**config.mk**
```make
export PLATFORM = asap7
export DESIGN_NAME = vmicro16_timer_multi_apb
export DESIGN_NICKNAME = d
export VERILOG_FILES = /design/src/rtl/vmicro16_timer_multi_apb.sv
export SDC_FILE = /design/constraint.sdc
export NUM_CORES = 1
export LEC_CHECK = 0
export BUFFER_PORTS_ARGS = -buffer_cell BUFx3_ASAP7_75t_R
export CAP_MARGIN = 20
export CORE_ASPECT_RATIO = 1.2
export CORE_UTILIZATION = 61
export CORNER = BC
export DETAILED_ROUTE_END_ITERATION = 8
export GPL_TIMING_DRIVEN = 0
export PLACE_DENSITY_LB_ADDON = 0.08
export SYNTH_ARGS = -nofsm -noshare
export SYNTH_HDL_FRONTEND = slang
export SYNTH_SLANG_ARGS = --single-unit
```
**constraint.sdc**
```tcl
# times in ps, capacitances in fF
create_clock -name clk -period 310 [get_ports clk]
set_clock_uncertainty 5 [all_clocks]
set_input_delay 15.5 -clock clk [delete_from_list [all_inputs] [get_ports clk]]
set_output_delay 15.5 -clock clk [all_outputs]
set_load 3 [all_outputs]
```
**src/rtl/vmicro16_timer_multi_apb.sv**
```systemverilog
// vmicro16_timer_multi_apb - multi-channel APB timer peripheral.
//
// CHANNELS independent down-counters. Each channel has its own LOAD, CTRL, PRES and
// STATUS registers. A channel runs in periodic or one-shot mode. It keeps a sticky
// pending flag, which a write-1 to STATUS bit 0 clears.
//
// Optional feature: define VMICRO16_TIMER_CHAIN_EN to make CTRL bit 4 (CHAIN) writable
// on channels 1..CHANNELS-1. A chained channel ticks on channel n-1's expire pulse
// instead of on its own prescaler.
//
// Ports:
//   clk        system clock
//   reset      asynchronous active-low reset
//   S_PADDR    {channel, reg[1:0]}; reg 0 LOAD, 1 CTRL, 2 PRES, 3 STATUS/COUNT
//   S_PWRITE, S_PSELx, S_PENABLE, S_PWDATA   APB slave request
//   S_PRDATA   combinational read data (0 when no access in progress)
//   S_PREADY   zero-wait-state ready (= PSELx & PENABLE)
//   irq        per-channel pending & IRQ_EN
//   irq_any    OR of irq
//   expire     1-cycle pulse on each channel expiry
//
// CTRL layout: b0 START, b1 ONESHOT, b2 IRQ_EN, b3 RELOAD (write-only strobe),
//              b4 CHAIN, b15 pending (read-only).
module vmicro16_timer_multi_apb #(
  parameter int unsigned CHANNELS   = 4,
  parameter int unsigned DATA_WIDTH = 16,
  parameter int unsigned PRES_WIDTH = 16,
  parameter string       NAME       = "TIMERM"
) (
  input  logic                          clk,
  input  logic                          reset,
  input  logic [$clog2(CHANNELS)+1:0]   S_PADDR,
  input  logic                          S_PWRITE,
  input  logic                          S_PSELx,
  input  logic                          S_PENABLE,
  input  logic [DATA_WIDTH-1:0]         S_PWDATA,
  output logic [DATA_WIDTH-1:0]         S_PRDATA,
  output logic                          S_PREADY,
  output logic [CHANNELS-1:0]           irq,
  output logic                          irq_any,
  output logic [CHANNELS-1:0]           expire
);

  localparam int unsigned AW = $clog2(CHANNELS) + 2;

`ifdef VMICRO16_TIMER_CHAIN_EN
  localparam bit ChainEn = 1'b1;
`else
  localparam bit ChainEn = 1'b0;
`endif

  logic                                en;
  logic                                we;
  logic [AW-1:0]                       ch_idx;
  logic [1:0]                          reg_sel;
  logic [CHANNELS-1:0][DATA_WIDTH-1:0] rd_ch;

  assign en       = S_PSELx & S_PENABLE;
  assign we       = en & S_PWRITE;
  assign S_PREADY = en;
  assign ch_idx   = S_PADDR >> 2;
  assign reg_sel  = S_PADDR[1:0];
  assign irq_any  = |irq;

  // Out-of-range channel indices match no channel, so they read 0 and writes drop.
  always_comb begin
    S_PRDATA = '0;
    for (int i = 0; i < CHANNELS; i++) begin
      if (en && (ch_idx == AW'(i))) S_PRDATA = rd_ch[i];
    end
  end

  for (genvar n = 0; n < CHANNELS; n++) begin : g_ch
    logic [DATA_WIDTH-1:0] load_q, load_d, count_q, count_d, rd_val;
    logic [PRES_WIDTH-1:0] pres_q, pres_d, pc_q, pc_d;
    logic start_q, start_d, oneshot_q, oneshot_d, irq_en_q, irq_en_d;
    logic chain_q, chain_d, pending_q, pending_d, expire_q, expire_d;
    logic hit, wr_load, wr_ctrl, wr_pres, wr_stat, reload, chain_tick, tick, expiry;

    assign hit     = we && (ch_idx == AW'(n));
    assign wr_load = hit && (reg_sel == 2'd0);
    assign wr_ctrl = hit && (reg_sel == 2'd1);
    assign wr_pres = hit && (reg_sel == 2'd2);
    assign wr_stat = hit && (reg_sel == 2'd3);
    assign reload  = wr_ctrl && S_PWDATA[3];

    if (n == 0) begin : g_first
      assign chain_tick = 1'b0;
    end else begin : g_next
      assign chain_tick = expire[n-1];
    end

    assign tick   = start_q && (chain_q ? chain_tick : (pc_q == '0));
    // A LOAD write or RELOAD strobe replaces the count, so it suppresses the expiry.
    assign expiry = tick && (count_q == '0) && !wr_load && !reload;

    always_comb begin
      load_d    = load_q;
      count_d   = count_q;
      pres_d    = pres_q;
      pc_d      = pc_q;
      start_d   = start_q;
      oneshot_d = oneshot_q;
      irq_en_d  = irq_en_q;
      chain_d   = chain_q;
      pending_d = pending_q;
      expire_d  = 1'b0;

      if (start_q && !chain_q) pc_d = (pc_q == '0) ? pres_q : pc_q - PRES_WIDTH'(1);
      if (tick && (count_q != '0)) count_d = count_q - DATA_WIDTH'(1);
      if (wr_stat && S_PWDATA[0]) pending_d = 1'b0;
      // Expiry comes after the clear so that a simultaneous clear loses.
      if (expiry) begin
        expire_d  = 1'b1;
        pending_d = 1'b1;
        if (oneshot_q) start_d = 1'b0;
        else           count_d = load_q;
      end
      if (wr_pres) pres_d = S_PWDATA[PRES_WIDTH-1:0];
      if (wr_load) begin
        load_d  = S_PWDATA;
        count_d = S_PWDATA;
        pc_d    = pres_q;
      end
      if (wr_ctrl) begin
        start_d   = S_PWDATA[0];
        oneshot_d = S_PWDATA[1];
        irq_en_d  = S_PWDATA[2];
        chain_d   = ChainEn && (n != 0) && S_PWDATA[4];
        if (S_PWDATA[0] && !start_q) pc_d = pres_q;
        if (S_PWDATA[3]) begin
          count_d = load_q;
          pc_d    = pres_q;
        end
      end
    end

    always_ff @(posedge clk or negedge reset) begin
      if (!reset) begin
        load_q    <= '0;
        count_q   <= '0;
        pres_q    <= '0;
        pc_q      <= '0;
        start_q   <= 1'b0;
        oneshot_q <= 1'b0;
        irq_en_q  <= 1'b0;
        chain_q   <= 1'b0;
        pending_q <= 1'b0;
        expire_q  <= 1'b0;
      end else begin
        load_q    <= load_d;
        count_q   <= count_d;
        pres_q    <= pres_d;
        pc_q      <= pc_d;
        start_q   <= start_d;
        oneshot_q <= oneshot_d;
        irq_en_q  <= irq_en_d;
        chain_q   <= chain_d;
        pending_q <= pending_d;
        expire_q  <= expire_d;
      end
    end

    always_comb begin
      rd_val = '0;
      case (reg_sel)
        2'd0: rd_val = load_q;
        2'd1: begin
          rd_val[0]  = start_q;
          rd_val[1]  = oneshot_q;
          rd_val[2]  = irq_en_q;
          rd_val[4]  = chain_q;
          rd_val[15] = pending_q;
        end
        2'd2: rd_val = DATA_WIDTH'(pres_q);
        default: rd_val = count_q;
      endcase
    end

    assign rd_ch[n]  = rd_val;
    assign expire[n] = expire_q;
    assign irq[n]    = pending_q & irq_en_q;
  end

endmodule

```
Word level (Yosys, flattened, before mapping)
Index checks and enable logic that the tools add are counted.

operators by class
  $add $sub $neg = 8
  eq/ne operators = 6
  muxes and demuxes = 96
  bitwise gates (word level) = 6
  reduce and logical (&&, ||, !) cells = 99

operators with widths
  cell                                                                   count
  16-bit two-way mux                                                     52
  16-bit zero test                                                       8
  16-bit by 1-bit subtractor with 16-bit output, second input constant   8
  10-bit case mux with 3 select lines                                    4
  16-bit nonzero test                                                    4
  1-bit logical AND                                                      56
  1-bit case mux with 3 select lines                                     12
  3-bit case mux with 3 select lines                                     4
  1-bit two-way mux                                                      24
  2-bit nonzero test                                                     12
  1-bit zero test                                                        12
  2-bit equality test, second input constant                             4
  2-bit AND reduction                                                    4
  1-bit bitwise AND                                                      6
  2-bit by 1-bit equality test with 1-bit output, second input constant  2
  4-bit zero test                                                        1
  4-bit OR reduction                                                     1
  2-bit zero test                                                        1

storage, ports and cells
  register bits = 276
  input port bits = 25
  output and inout port bits = 26
  logic and storage cells = 251

Depth between registers and ports, before layout
Gate-level depths: netlist of the first run.

  depth in word-level cells = 11
  mapped depth = 10
  gate-level depth less buffers = 7

Worst setup path after synthesis of the first run
Ideal clock, no wire load.

  path type = reg-to-reg
  from = reg g_ch[1].count_q[0]
  to = reg g_ch[1].count_q[11]
  library setup time = 14.8 ps
  data arrival time = 238.4 ps
  required time = 290.2 ps
  setup slack = 51.7 ps
  cell stages (with the launch flop) = 8
  buffers on the path = 1
  period minus slack after synthesis = 258.3 ps
  path through = DFFASRHQNx1 -> AND5x1 -> AND4x2 -> AOI211x1 -> BUFx6f -> AND5x1 -> XNOR2x2 -> OA222x2

on the way
  word-level cells in the longest chain between the ends = 8
  elaborated cells between the ends (all ways) = 13
  classes of those cells = add/sub (1); mux (6); reduce/logical (6)

RTL lines
  item                                                                                   RTL line  RTL
  start: declaration                                                                     74        logic [DATA_WIDTH-1:0] load_q, load_d, count_q, count_d, rd_val;
  start signal: assignment                                                               152       count_q <= count_d;
  branches (longest 4 deep; another with 16-bit by 1-bit subtractor with 16-bit output)  n/a
  16-bit two-way mux (*)                                                                 113       if (expiry) begin
  16-bit two-way mux (*)                                                                 120       if (wr_load) begin
  16-bit two-way mux                                                                     131       if (S_PWDATA[3]) begin
  16-bit two-way mux (*)                                                                 125       if (wr_ctrl) begin
  named net g_ch[1].count_d[11]                                                          74

Mark *: on every way through the listed nets, which the timed path passes.
A chain may end at the register's enable or synchronous reset.

Worst setup path after layout of the first run
  from = reg g_ch[0].start_q
  to = reg g_ch[0].count_q[12]

on the way
  word-level cells in the longest chain between the ends = 8
  elaborated cells between the ends (all ways) = 11
  classes of those cells = mux (6); reduce/logical (5)

RTL lines
  item                                                     RTL line  RTL
  start: declaration                                       76        logic start_q, start_d, oneshot_q, oneshot_d, irq_en_q, irq_en_d;
  start signal: assignment                                 155       start_q <= start_d;
  1-bit logical AND (*)                                    93        assign tick = start_q && (chain_q ? chain_tick : (pc_q == '0));
  1-bit logical AND (on tied branches)                     110, 95
  16-bit two-way mux or 1-bit logical AND (tied branches)  110, 95
  16-bit two-way mux or 1-bit logical AND (tied branches)  116, 95
  16-bit two-way mux (*)                                   113
  16-bit two-way mux (*)                                   120
  16-bit two-way mux                                       131
  16-bit two-way mux (*)                                   125
  named net g_ch[0].count_d[12]                            74
  end signal: assignment                                   152
  end: declaration                                         74

The timed path passes the listed nets; every way through them passes the cells marked *.

==> impl_metrics.json, run 1 <==
{
  "routedLengthm2_microns": 2010,
  "detail-route-antenna-nets": 0,
  "clkPwrFrac": 0.234,
  "regToRegSetupSlack_ps": 23,
  "cp_cell_sequence": "INVx2, AND2x2, AND4x1, BUFx2, AND4x1, BUFx6f, OR2x6, AO21x1, AO221x1",
  "dp.cells": 2195,
  "fin_crit_ps": 287,
  "drc": 0,
  "drt-initial-drc-count": 585,
  "power_w": 0.00445,
  "pwr_density_cell_nw_per_um2": 15900,
  "synth-simple-area-share": 0.233,
  "finalMaxSlewViolations": 0,
  "cts-root-buf": "BUFx8",
  "die_x_microns": 20.4,
  "cts_buffers": 16,
  "place_ws_ps": 32.8,
  "ys_warn_count": 1,
  "ff2ff_path_depth": 9,
  "crit_fanout": 10,
  "endpoint_kind": "flip-flop",
  "final_hold_viol_count": 0,
  "syn_to_final_growth_pct": 12.9,
  "min_from": "S_PWDATA[13]",
  "ys_seq_area_frac": 0.422,
  "status": "finished, final reports clean",
  "setup-violations-final": 0,
  "timing.rr.start": "g_ch[0].start_q",
  "fmax_mhz": 3480,
  "routedWlPerCell_microns": 3.12,
  "ir_worst_vdd_uv": 6660,
  "fin_cells": 2280,
  "worstHoldPathType": "input port to flip-flop",
  "hold_path_end": "g_ch[3].load_q[13]",
  "synth_xor_area_frac": 0.0643,
  "top_layer": "M6",
  "p_seq_frac": 0.451,
  "yosys.area_share.adder": 0,
  "crit_type": "flip-flop to flip-flop",
  "die_h_microns": 24.1,
  "port_buffers": 38,
  "postSynth.asyncResetShare": 1.00,
  "yosys_most_used_dff": "DFFASRHQNx1",
  "grt_pass1_wl_microns": 10200,
  "top_level_ports": 51,
  "cp_slowest_stage_delay_ps": 61,
  "slew_headroom": 0.290,
  "grt_max_degree": 95,
  "synth_most_common_cell": "DFFASRHQNx1",
  "crit_path_top_delay_cell": "DFFASRHQNx1",
  "start_kind": "flip-flop",
  "p_switching_w": 0.00149,
  "rsz0062_at_grt": "false",
  "fin_ws_ps": 23.0,
  "clkSinkCount": 276,
  "synth.distinct_cells": 51,
  "reg2reg_to": "g_ch[0].count_q[12]",
  "rows": 81,
  "postSynthCellCount": 1717,
  "syn_area_per_cell_sq_um": 0.144,
  "die_area_sq_um": 491,
  "vias": 19700,
  "clk_path_buf_depth": 3,
  "p_leak_nw": 149,
  "fin_nets": 2135,
  "netSwitchingFraction": 0.335,
  "worst_pin_slew_ps": 227,
  "viasPerCell": 8.62,
  "netlist_area_sq_um": 248,
  "critical_path_arrival_ps": 332,
  "synth_top_area_cell": "DFFASRHQNx1",
  "wl_m3_microns": 3520,
  "cp.required_ps": 355,
  "synth_common_cells": "276 x DFFASRHQNx1, 257 x AO21x1, 147 x NOR2x1",
  "start_util": 0.617,
  "synth-compound-area-share": 0.227,
  "coreArea_sq_um": 402,
  "synth_comb_area_leader": "simple AND/OR/NAND/NOR gates",
  "synth_area_leaders": "DFFASRHQNx1 42%, AO21x1 9.1%, XNOR2x2 5.8%",
  "place_hpwl_microns": 5020,
  "grt_overflow_total": 0,
  "grt_usage": 0.171,
  "min_period_over_period": 0.926,
  "grt_pass1_vias": 17000,
  "routabilityCongestion": 0.677,
  "max_cap_viol_count": 0,
  "drive_above_1_share": 0.271,
  "placed_area_sq_um": 269,
  "final_area_sq_um": 280,
  "wl_m4_microns": 1180,
  "clk_latency_ps": 67,
  "dr.pass1.iters": 5,
  "yosys_register_bits": 276,
  "clkSlewWorstSetupHoldPaths_ps": 15,
  "routed_wl_microns": 7110,
  "cp_common_cell": "AND4x1",
  "htreeDepth": 1,
  "antenna_cells": 0,
  "p_comb_frac": 0.315,
  "synth_top_area_share": 0.422,
  "tns_ps": 0,
  "tritoncts": "done",
  "min_path_cells": 5,
  "cts_setup_buffers": 0,
  "p_int_w": 0.00296
}
==> through the flow <==
stage	util	hold slack, ps
4_1_cts	0.696	0.613
3_3_place_gp	0.667	32.9
2_1_floorplan	-	-6.40
5_1_grt	0.696	0.303
3_5_place_dp	0.669	14.0
6_report	0.696	0.0845
==> cells by family after synthesis <==
| kind of cell | Yosys count |
|---|---|
| buf+inv | 214 |
| xor+xnor | 99 |
| flops | 276 |
| other cells | 1 |
| simple gates | 612 |
| compound gates | 515 |
==> critical path, delay by kind of cell (launching register included) <==
family / cells / cell delay [ps]
AND/OR/NAND/NOR: 4 / 96
buffers and inverters: 3 / 67
flip-flops: 1 / 61
AO/OA/AOI/OAI: 2 / 34
==> routing by layer <==
layer | vias up | track usage
M5 | 8 | 0.0606
M3 | 2003 | 0.353
M1 | 6573 | -
M4 | 236 | 0.0520
M6 | 0 | 0
M7 | - | 0
M2 | 10800 | 0.376
==> how the worst max path moves through the flow <==
stage / startpoint / to / slack, ps / cells past startpoint
after floorplan: g_ch[1].count_q[0] / g_ch[1].count_q[11] / 52 / 7
after global placement: g_ch[0].start_q / g_ch[0].count_q[4] / 34 / 9
after detailed placement: g_ch[1].count_q[0] / g_ch[1].count_q[11] / 33 / 7
after CTS: g_ch[0].start_q / g_ch[0].count_q[14] / 31 / 9
after global routing: g_ch[0].start_q / g_ch[0].count_q[11] / 20 / 9
final: g_ch[0].start_q / g_ch[0].count_q[12] / 23 / 9
==> registers in the layout (all words and copies together), names as in the netlist <==
name / cells
g_ch.pc_q: 64
g_ch.oneshot_q: 4
g_ch.pending_q: 4
g_ch.irq_en_q: 4
g_ch.expire_q: 4
g_ch.load_q: 64
g_ch.start_q: 4
g_ch.count_q: 64
g_ch.pres_q: 64
==> power by group through the flow <==
stage	clock network [W]	registers (W)	logic, W
6_report	0.00104	0.00201	0.00140
5_1_grt	0.00107	0.00202	0.00145
4_1_cts	0.00104	0.00200	0.00139
3_3_place_gp	0	0.00203	0.00134
3_5_place_dp	0	0.00202	0.00136
2_1_floorplan	0	0.00195	0.00120
==> area by class of cell <==
| cell class | count | area (sq um) |
|---|---|---|
| Clock inverter | 4 | 0.554 |
| Timing Repair Buffer | 100 | 8.65 |
| Fill cell | 2182 | 122 |
| Sequential cell | 276 | 105 |
| Inverter | 101 | 4.46 |
| Multi-Input combinational cell | 1226 | 130 |
| Clock buffer | 22 | 6.01 |
| Buffer | 113 | 8.79 |
| Tie cell | 276 | 12.1 |
| Tap cell | 162 | 4.72 |
==> cell usage in the layout (no fill, tap or decap), types with 73 or more instances in the layout <==
| cell | n |
|---|---|
| AO21x1 | 257 |
| NOR2x1 | 147 |
| AND2x2 | 119 |
| TIEHIx1 | 276 |
| INVx1 | 98 |
| BUFx2 | 153 |
| XNOR2x2 | 90 |
| AND3x1 | 129 |
| DFFASRHQNx1 | 276 |
| NAND2x1 | 73 |
==> timing repair <==
item                      in CTS  in global routing
hold endpoints to repair     308                  2
hold buffers                  56                  3
gates resized for setup        0                  0
No activity file was read; power rests on OpenSTA's default activity.
==> inputs of run 2 (changes only) <==
--- a/config.mk
+++ b/config.mk
@@ -8,7 +8,7 @@
 export BUFFER_PORTS_ARGS = -buffer_cell BUFx3_ASAP7_75t_R
 export CAP_MARGIN = 20
 export CORE_ASPECT_RATIO = 1.2
-export CORE_UTILIZATION = 61
+export CORE_UTILIZATION = 50
 export CORNER = BC
 export DETAILED_ROUTE_END_ITERATION = 8
 export GPL_TIMING_DRIVEN = 0
==> run 2 against run 1 <==
  * Power is 0.67% higher
  * Hold slack better by 2.4 ps
  * Final area is 0.34% higher
  * Non-clock buffer count is 3 higher
  * First-iteration DRC count is 4.4% higher
  * Fmax is 1.6% lower
  * Sequential power hardly changed
  * Highest routed layer is now M7
==> impl_metrics.json, run 2 (synthesis gave the netlist of run 1 again) <==
{
  "status": "finished, final reports clean",
  "grt_usage": 0.150,
  "crit_fanout": 7,
  "ir_worst_vdd_uv": 7140,
  "worst_pin_slew_ps": 223,
  "cts-root-buf": "BUFx8",
  "coreArea_sq_um": 492,
  "clkSinkCount": 276,
  "start_util": 0.503,
  "clkSlewWorstSetupHoldPaths_ps": 15,
  "timing.rr.start": "g_ch[2].count_q[0]",
  "p_leak_nw": 149,
  "cts_setup_buffers": 0,
  "fin_nets": 2138,
  "min_from": "S_PWDATA[13]",
  "endpoint_kind": "flip-flop",
  "detail-route-antenna-nets": 0,
  "power_w": 0.00448,
  "routedWlPerCell_microns": 3.27,
  "slew_headroom": 0.305,
  "fin_crit_ps": 292,
  "tns_ps": 0,
  "start_kind": "flip-flop",
  "tritoncts": "done",
  "critPathTopFamily": "simple AND/OR/NAND/NOR gates",
  "syn_to_final_growth_pct": 13.3,
  "setup-violations-final": 0,
  "die_area_sq_um": 589,
  "multi_input_area_sq_um": 130,
  "dr.pass1.iters": 6,
  "drc": 0,
  "grt_max_degree": 95,
  "fillers": 2664,
  "routed_wl_microns": 7530,
  "top_level_ports": 51,
  "drive_above_1_share": 0.273,
  "grt_pass1_vias": 16800,
  "postCtsHoldBufs": 62,
  "rows": 90,
  "min_period_over_period": 0.940,
  "crit_type": "flip-flop to flip-flop",
  "die_h_microns": 26.4,
  "cp_cell_sequence": "AND4x2, AND4x1, INVx1, OR5x1, BUFx6f, OR3x1, OA211x2, BUFx2, AO22x2, BUFx2",
  "dp.cells": 2213,
  "final_core_util": 0.570,
  "rsz0062_at_grt": "false",
  "finalMaxSlewViolations": 0,
  "die_x_microns": 22.3,
  "viasPerCell": 8.48,
  "cp_common_cell": "BUFx2",
  "path_buf_inv": 4,
  "fmax_mhz": 3430,
  "clk_latency_ps": 72,
  "cp_slowest_stage_delay_ps": 59,
  "place_hpwl_microns": 5250,
  "worstHoldPathType": "input port to flip-flop",
  "grt_overflow_total": 0,
  "cts_buffers": 16,
  "placed_area_sq_um": 269,
  "routabilityCongestion": 0.671,
  "cp.required_ps": 368,
  "cp-startpoint": "g_ch[2].count_q[0]",
  "critical_path_arrival_ps": 349,
  "drt-initial-drc-count": 611,
  "max_cap_viol_count": 0,
  "grt_pass1_wl_microns": 10700,
  "fin_cells": 2303,
  "antenna_cells": 0,
  "pwr_density_cell_nw_per_um2": 16000,
  "final_area_sq_um": 281,
  "htreeDepth": 1,
  "vias": 19500,
  "layout_common_cells": "276 x DFFASRHQNx1, 276 x TIEHIx1, 257 x AO21x1, 158 x BUFx2, 147 x NOR2x1",
  "crit_path_top_delay_cell": "DFFASRHQNx1",
  "clk_path_buf_depth": 3,
  "port_buffers": 38,
  "final_hold_viol_count": 0,
  "regArea_sq_um": 105
}
-- run 2: worst register-to-register path, stage by stage (launching register included) --
cell         delay (ps)
DFFASRHQNx1          59
AND4x2               38
AND4x1               31
INVx1                12
OR5x1                36
BUFx6f               17
OR3x1                21
OA211x2              25
BUFx2                14
AO22x2               17
BUFx2                13
-- run 2: where the power goes --
group | internal (W) | switching, W | leakage, nW
clock | 0.000585 | 0.000488 | 6.44
combinational | 0.000818 | 0.000587 | 110
sequential | 0.00159 | 0.000407 | 32.3
-- run 2: per-layer routing --
metal  up-vias  wire length, microns  track usage
M1        6581                     -            -
M4         236                   986       0.0448
M7           -                    34      0.00567
M5          21                   333       0.0439
M2       11000                  2450        0.332
M3        1647                  3710        0.310
M6          16                    22     0.000211
-- run 2: worst paths after layout --
path,endpoint,slack (ps),cells after the start
setup / recovery,g_ch[2].count_q[11],18,10
hold / removal,g_ch[0].load_q[13],2,5
setup reg to reg,g_ch[2].count_q[11],18,10
hold reg to reg,g_ch[0].load_q[15],33,1
max in group asynchronous,g_ch[2].count_q[5],221,6
min in group asynchronous,g_ch[3].pc_q[3],5,6
-- run 2: final cells by class --
class                           instances  area share
Multi-Input combinational cell       1226       0.462
Tap cell                              180      0.0187
Clock buffer                           27      0.0234
Inverter                              101      0.0159
Clock inverter                          1    0.000312
Timing Repair Buffer                  103      0.0320
Tie cell                              276      0.0430
Sequential cell                       276       0.373
Buffer                                113      0.0313
-- run 2: through the flow --
step | worst slack, ps | hold WS (ps)
after floorplan | 51.7 | -6.40
after global placement | 19.3 | 33.1
after detailed placement | 32.5 | 24.0
after CTS | 21.7 | 0.619
after global routing | 11.3 | 0.194
final | 18.5 | 2.44
==> inputs of run 3 (changes only) <==
--- a/config.mk
+++ b/config.mk
@@ -6,10 +6,12 @@
 export NUM_CORES = 1
 export LEC_CHECK = 0
 export BUFFER_PORTS_ARGS = -buffer_cell BUFx3_ASAP7_75t_R
-export CAP_MARGIN = 20
+export CAP_MARGIN = 10
 export CORE_ASPECT_RATIO = 1.2
+export CORE_MARGIN = 1
 export CORE_UTILIZATION = 50
 export CORNER = BC
+export CTS_BUF_LIST = BUFx4_ASAP7_75t_R BUFx8_ASAP7_75t_R
 export DETAILED_ROUTE_END_ITERATION = 8
 export GPL_TIMING_DRIVEN = 0
 export PLACE_DENSITY_LB_ADDON = 0.08
==> run 3 against run 2 <==
  * Clock-buffer cell count rose by 24
  * Sequential power barely moved
  * Worst setup slack improved by 6.9 ps
  * Cell count rose by 0.78%
  * Non-clock buffer count fell by 12
  * Fmax rose by 2.4%
  * Clock power rose by 12%
  * Final area rose by 0.46%
  * Die area did not move
  * Critical endpoint is now g_ch[0].count_q[12]
  * Largest cell class unchanged
  * Highest routed layer unchanged
==> impl_metrics.json, run 3 (synthesis gave the netlist of run 1 again) <==
{
  "status": "finished, final reports clean",
  "rows": 90,
  "routedLengthm2_microns": 2510,
  "final_hold_viol_count": 0,
  "rsz0062_at_grt": "false",
  "clkSinkCount": 276,
  "grt_pass1_wl_microns": 10800,
  "grt_max_degree": 95,
  "worstHoldPathType": "input port to flip-flop",
  "crit_path_top_delay_cell": "DFFASRHQNx1",
  "critical_path_arrival_ps": 329,
  "wl_m3_microns": 3730,
  "drive_above_1_share": 0.279,
  "finalMaxSlewViolations": 0,
  "viasPerCell": 8.47,
  "fmax_mhz": 3510,
  "critPathTopFamily": "simple AND/OR/NAND/NOR gates",
  "fin_crit_ps": 285,
  "grt_pass1_vias": 16900,
  "crit_fanout": 10,
  "clk_path_buf_depth": 3,
  "cp.required_ps": 355,
  "ir_worst_vdd_uv": 5010,
  "slew_headroom": 0.213,
  "antenna_cells": 0,
  "layout_common_cells": "276 x DFFASRHQNx1, 276 x TIEHIx1, 257 x AO21x1, 147 x NOR2x1, 143 x BUFx2",
  "vias": 19700,
  "tns_ps": 0,
  "p_leak_nw": 150,
  "worst_pin_slew_ps": 252,
  "crit_type": "flip-flop to flip-flop",
  "grt_usage": 0.152,
  "port_buffers": 38,
  "detail-route-antenna-nets": 0,
  "clkSlewWorstSetupHoldPaths_ps": 11,
  "start_kind": "flip-flop",
  "wl_m4_microns": 974,
  "cp_slowest_stage_delay_ps": 60,
  "start_util": 0.503,
  "drt-initial-drc-count": 624,
  "fin_cells": 2321,
  "dr.pass1.iters": 4,
  "routabilityCongestion": 0.671,
  "tritoncts": "done",
  "min_period_over_period": 0.918,
  "routedWlPerCell_microns": 3.28,
  "cts_buffers": 34,
  "final_core_util": 0.573,
  "die_x_microns": 22.3,
  "worst-path-stages": 9,
  "pwr_density_cell_nw_per_um2": 16400,
  "path_buf_inv": 3,
  "grt_overflow_total": 0,
  "cts-root-buf": "BUFx8",
  "regToRegSetupSlack_ps": 25,
  "cp_cell_sequence": "INVx2, AND2x2, AND4x1, BUFx2, AND4x1, BUFx6f, OR2x6, AO21x1, AO221x1",
  "clk_latency_ps": 64,
  "fillers": 2688,
  "dp.cells": 2213,
  "routed_wl_microns": 7600,
  "cp_common_cell": "AND4x1",
  "htreeDepth": 2,
  "regArea_sq_um": 105,
  "fin_nets": 2144,
  "coreArea_sq_um": 492,
  "top_level_ports": 51,
  "setup-violations-final": 0,
  "syn_to_final_growth_pct": 13.8,
  "multi_input_area_sq_um": 130,
  "ff2ff_path_depth": 9,
  "min_path_cells": 4,
  "die_area_sq_um": 589,
  "place_hpwl_microns": 5250,
  "drc": 0,
  "endpoint_kind": "flip-flop",
  "max_cap_viol_count": 0,
  "die_h_microns": 26.4
}
==> run 3: layer usage <==
| metal | up-vias | track usage | part of all wire |
|---|---|---|---|
| M7 | - | 0.00255 | 0.0037 |
| M6 | 8 | 0.00127 | 0.0028 |
| M5 | 12 | 0.0482 | 0.044 |
| M4 | 253 | 0.0492 | 0.13 |
| M3 | 1639 | 0.311 | 0.49 |
| M2 | 11100 | 0.337 | 0.33 |
| M1 | 6605 | - | - |
==> run 3: what timing repair did <==
item | 4_1_cts | 5_1_grt
endpoints found under the hold margin | 266 | 0
hold buffers | 50 | 0
setup buffers | 0 | 0
==> run 3: final cells by class <==
cell class	instances	area share
timing repair buffer	91	0.0287
inverter	101	0.0158
clock buffer	51	0.0298
sequential	276	0.371
clock inverter	7	0.00150
multi-input combinational	1226	0.460
tie	276	0.0428
buffer	113	0.0312
tap	180	0.0186
==> run 3: final timing paths <==
| check | endpoint | from |
|---|---|---|
| worst max-delay path | g_ch[0].count_q[12] | g_ch[0].start_q |
| worst min-delay path | g_ch[2].pres_q[4] | S_PWDATA[4] |
| worst max register to register | g_ch[0].count_q[12] | g_ch[0].start_q |
| worst min register to register | g_ch[0].load_q[15] | g_ch[0].load_q[15] |
| max in group asynchronous | g_ch[2].pc_q[9] | reset |
| min in group asynchronous | g_ch[3].pc_q[3] | reset |
==> run 3: power breakdown <==
part | switching [W] | leakage [nW] | internal [W]
Clock | 0.000507 | 7.47 | 0.000698
Sequential | 0.000407 | 32.3 | 0.00160
Combinational | 0.000585 | 110 | 0.000813
==> run 3: worst register-to-register path, stage by stage, from the launching register on <==
cell         delay, ps
DFFASRHQNx1         60
INVx2               27
AND2x2              25
AND4x1              23
BUFx2               23
AND4x1              28
BUFx6f              18
OR2x6               24
AO21x1              16
AO221x1             21
==> run 3: per-stage QoR <==
step                setup slack (ps)  hold slack (ps)  cell area, sq um  total power [W]
floorplan                       51.7            -6.40               260          0.00315
global placement                19.3             33.1               268          0.00338
detailed placement              32.5             24.0               269          0.00339
CTS                             30.1            0.328               282          0.00459
global route                    20.8            0.589               282          0.00472
finish                          25.4             3.16               282          0.00461
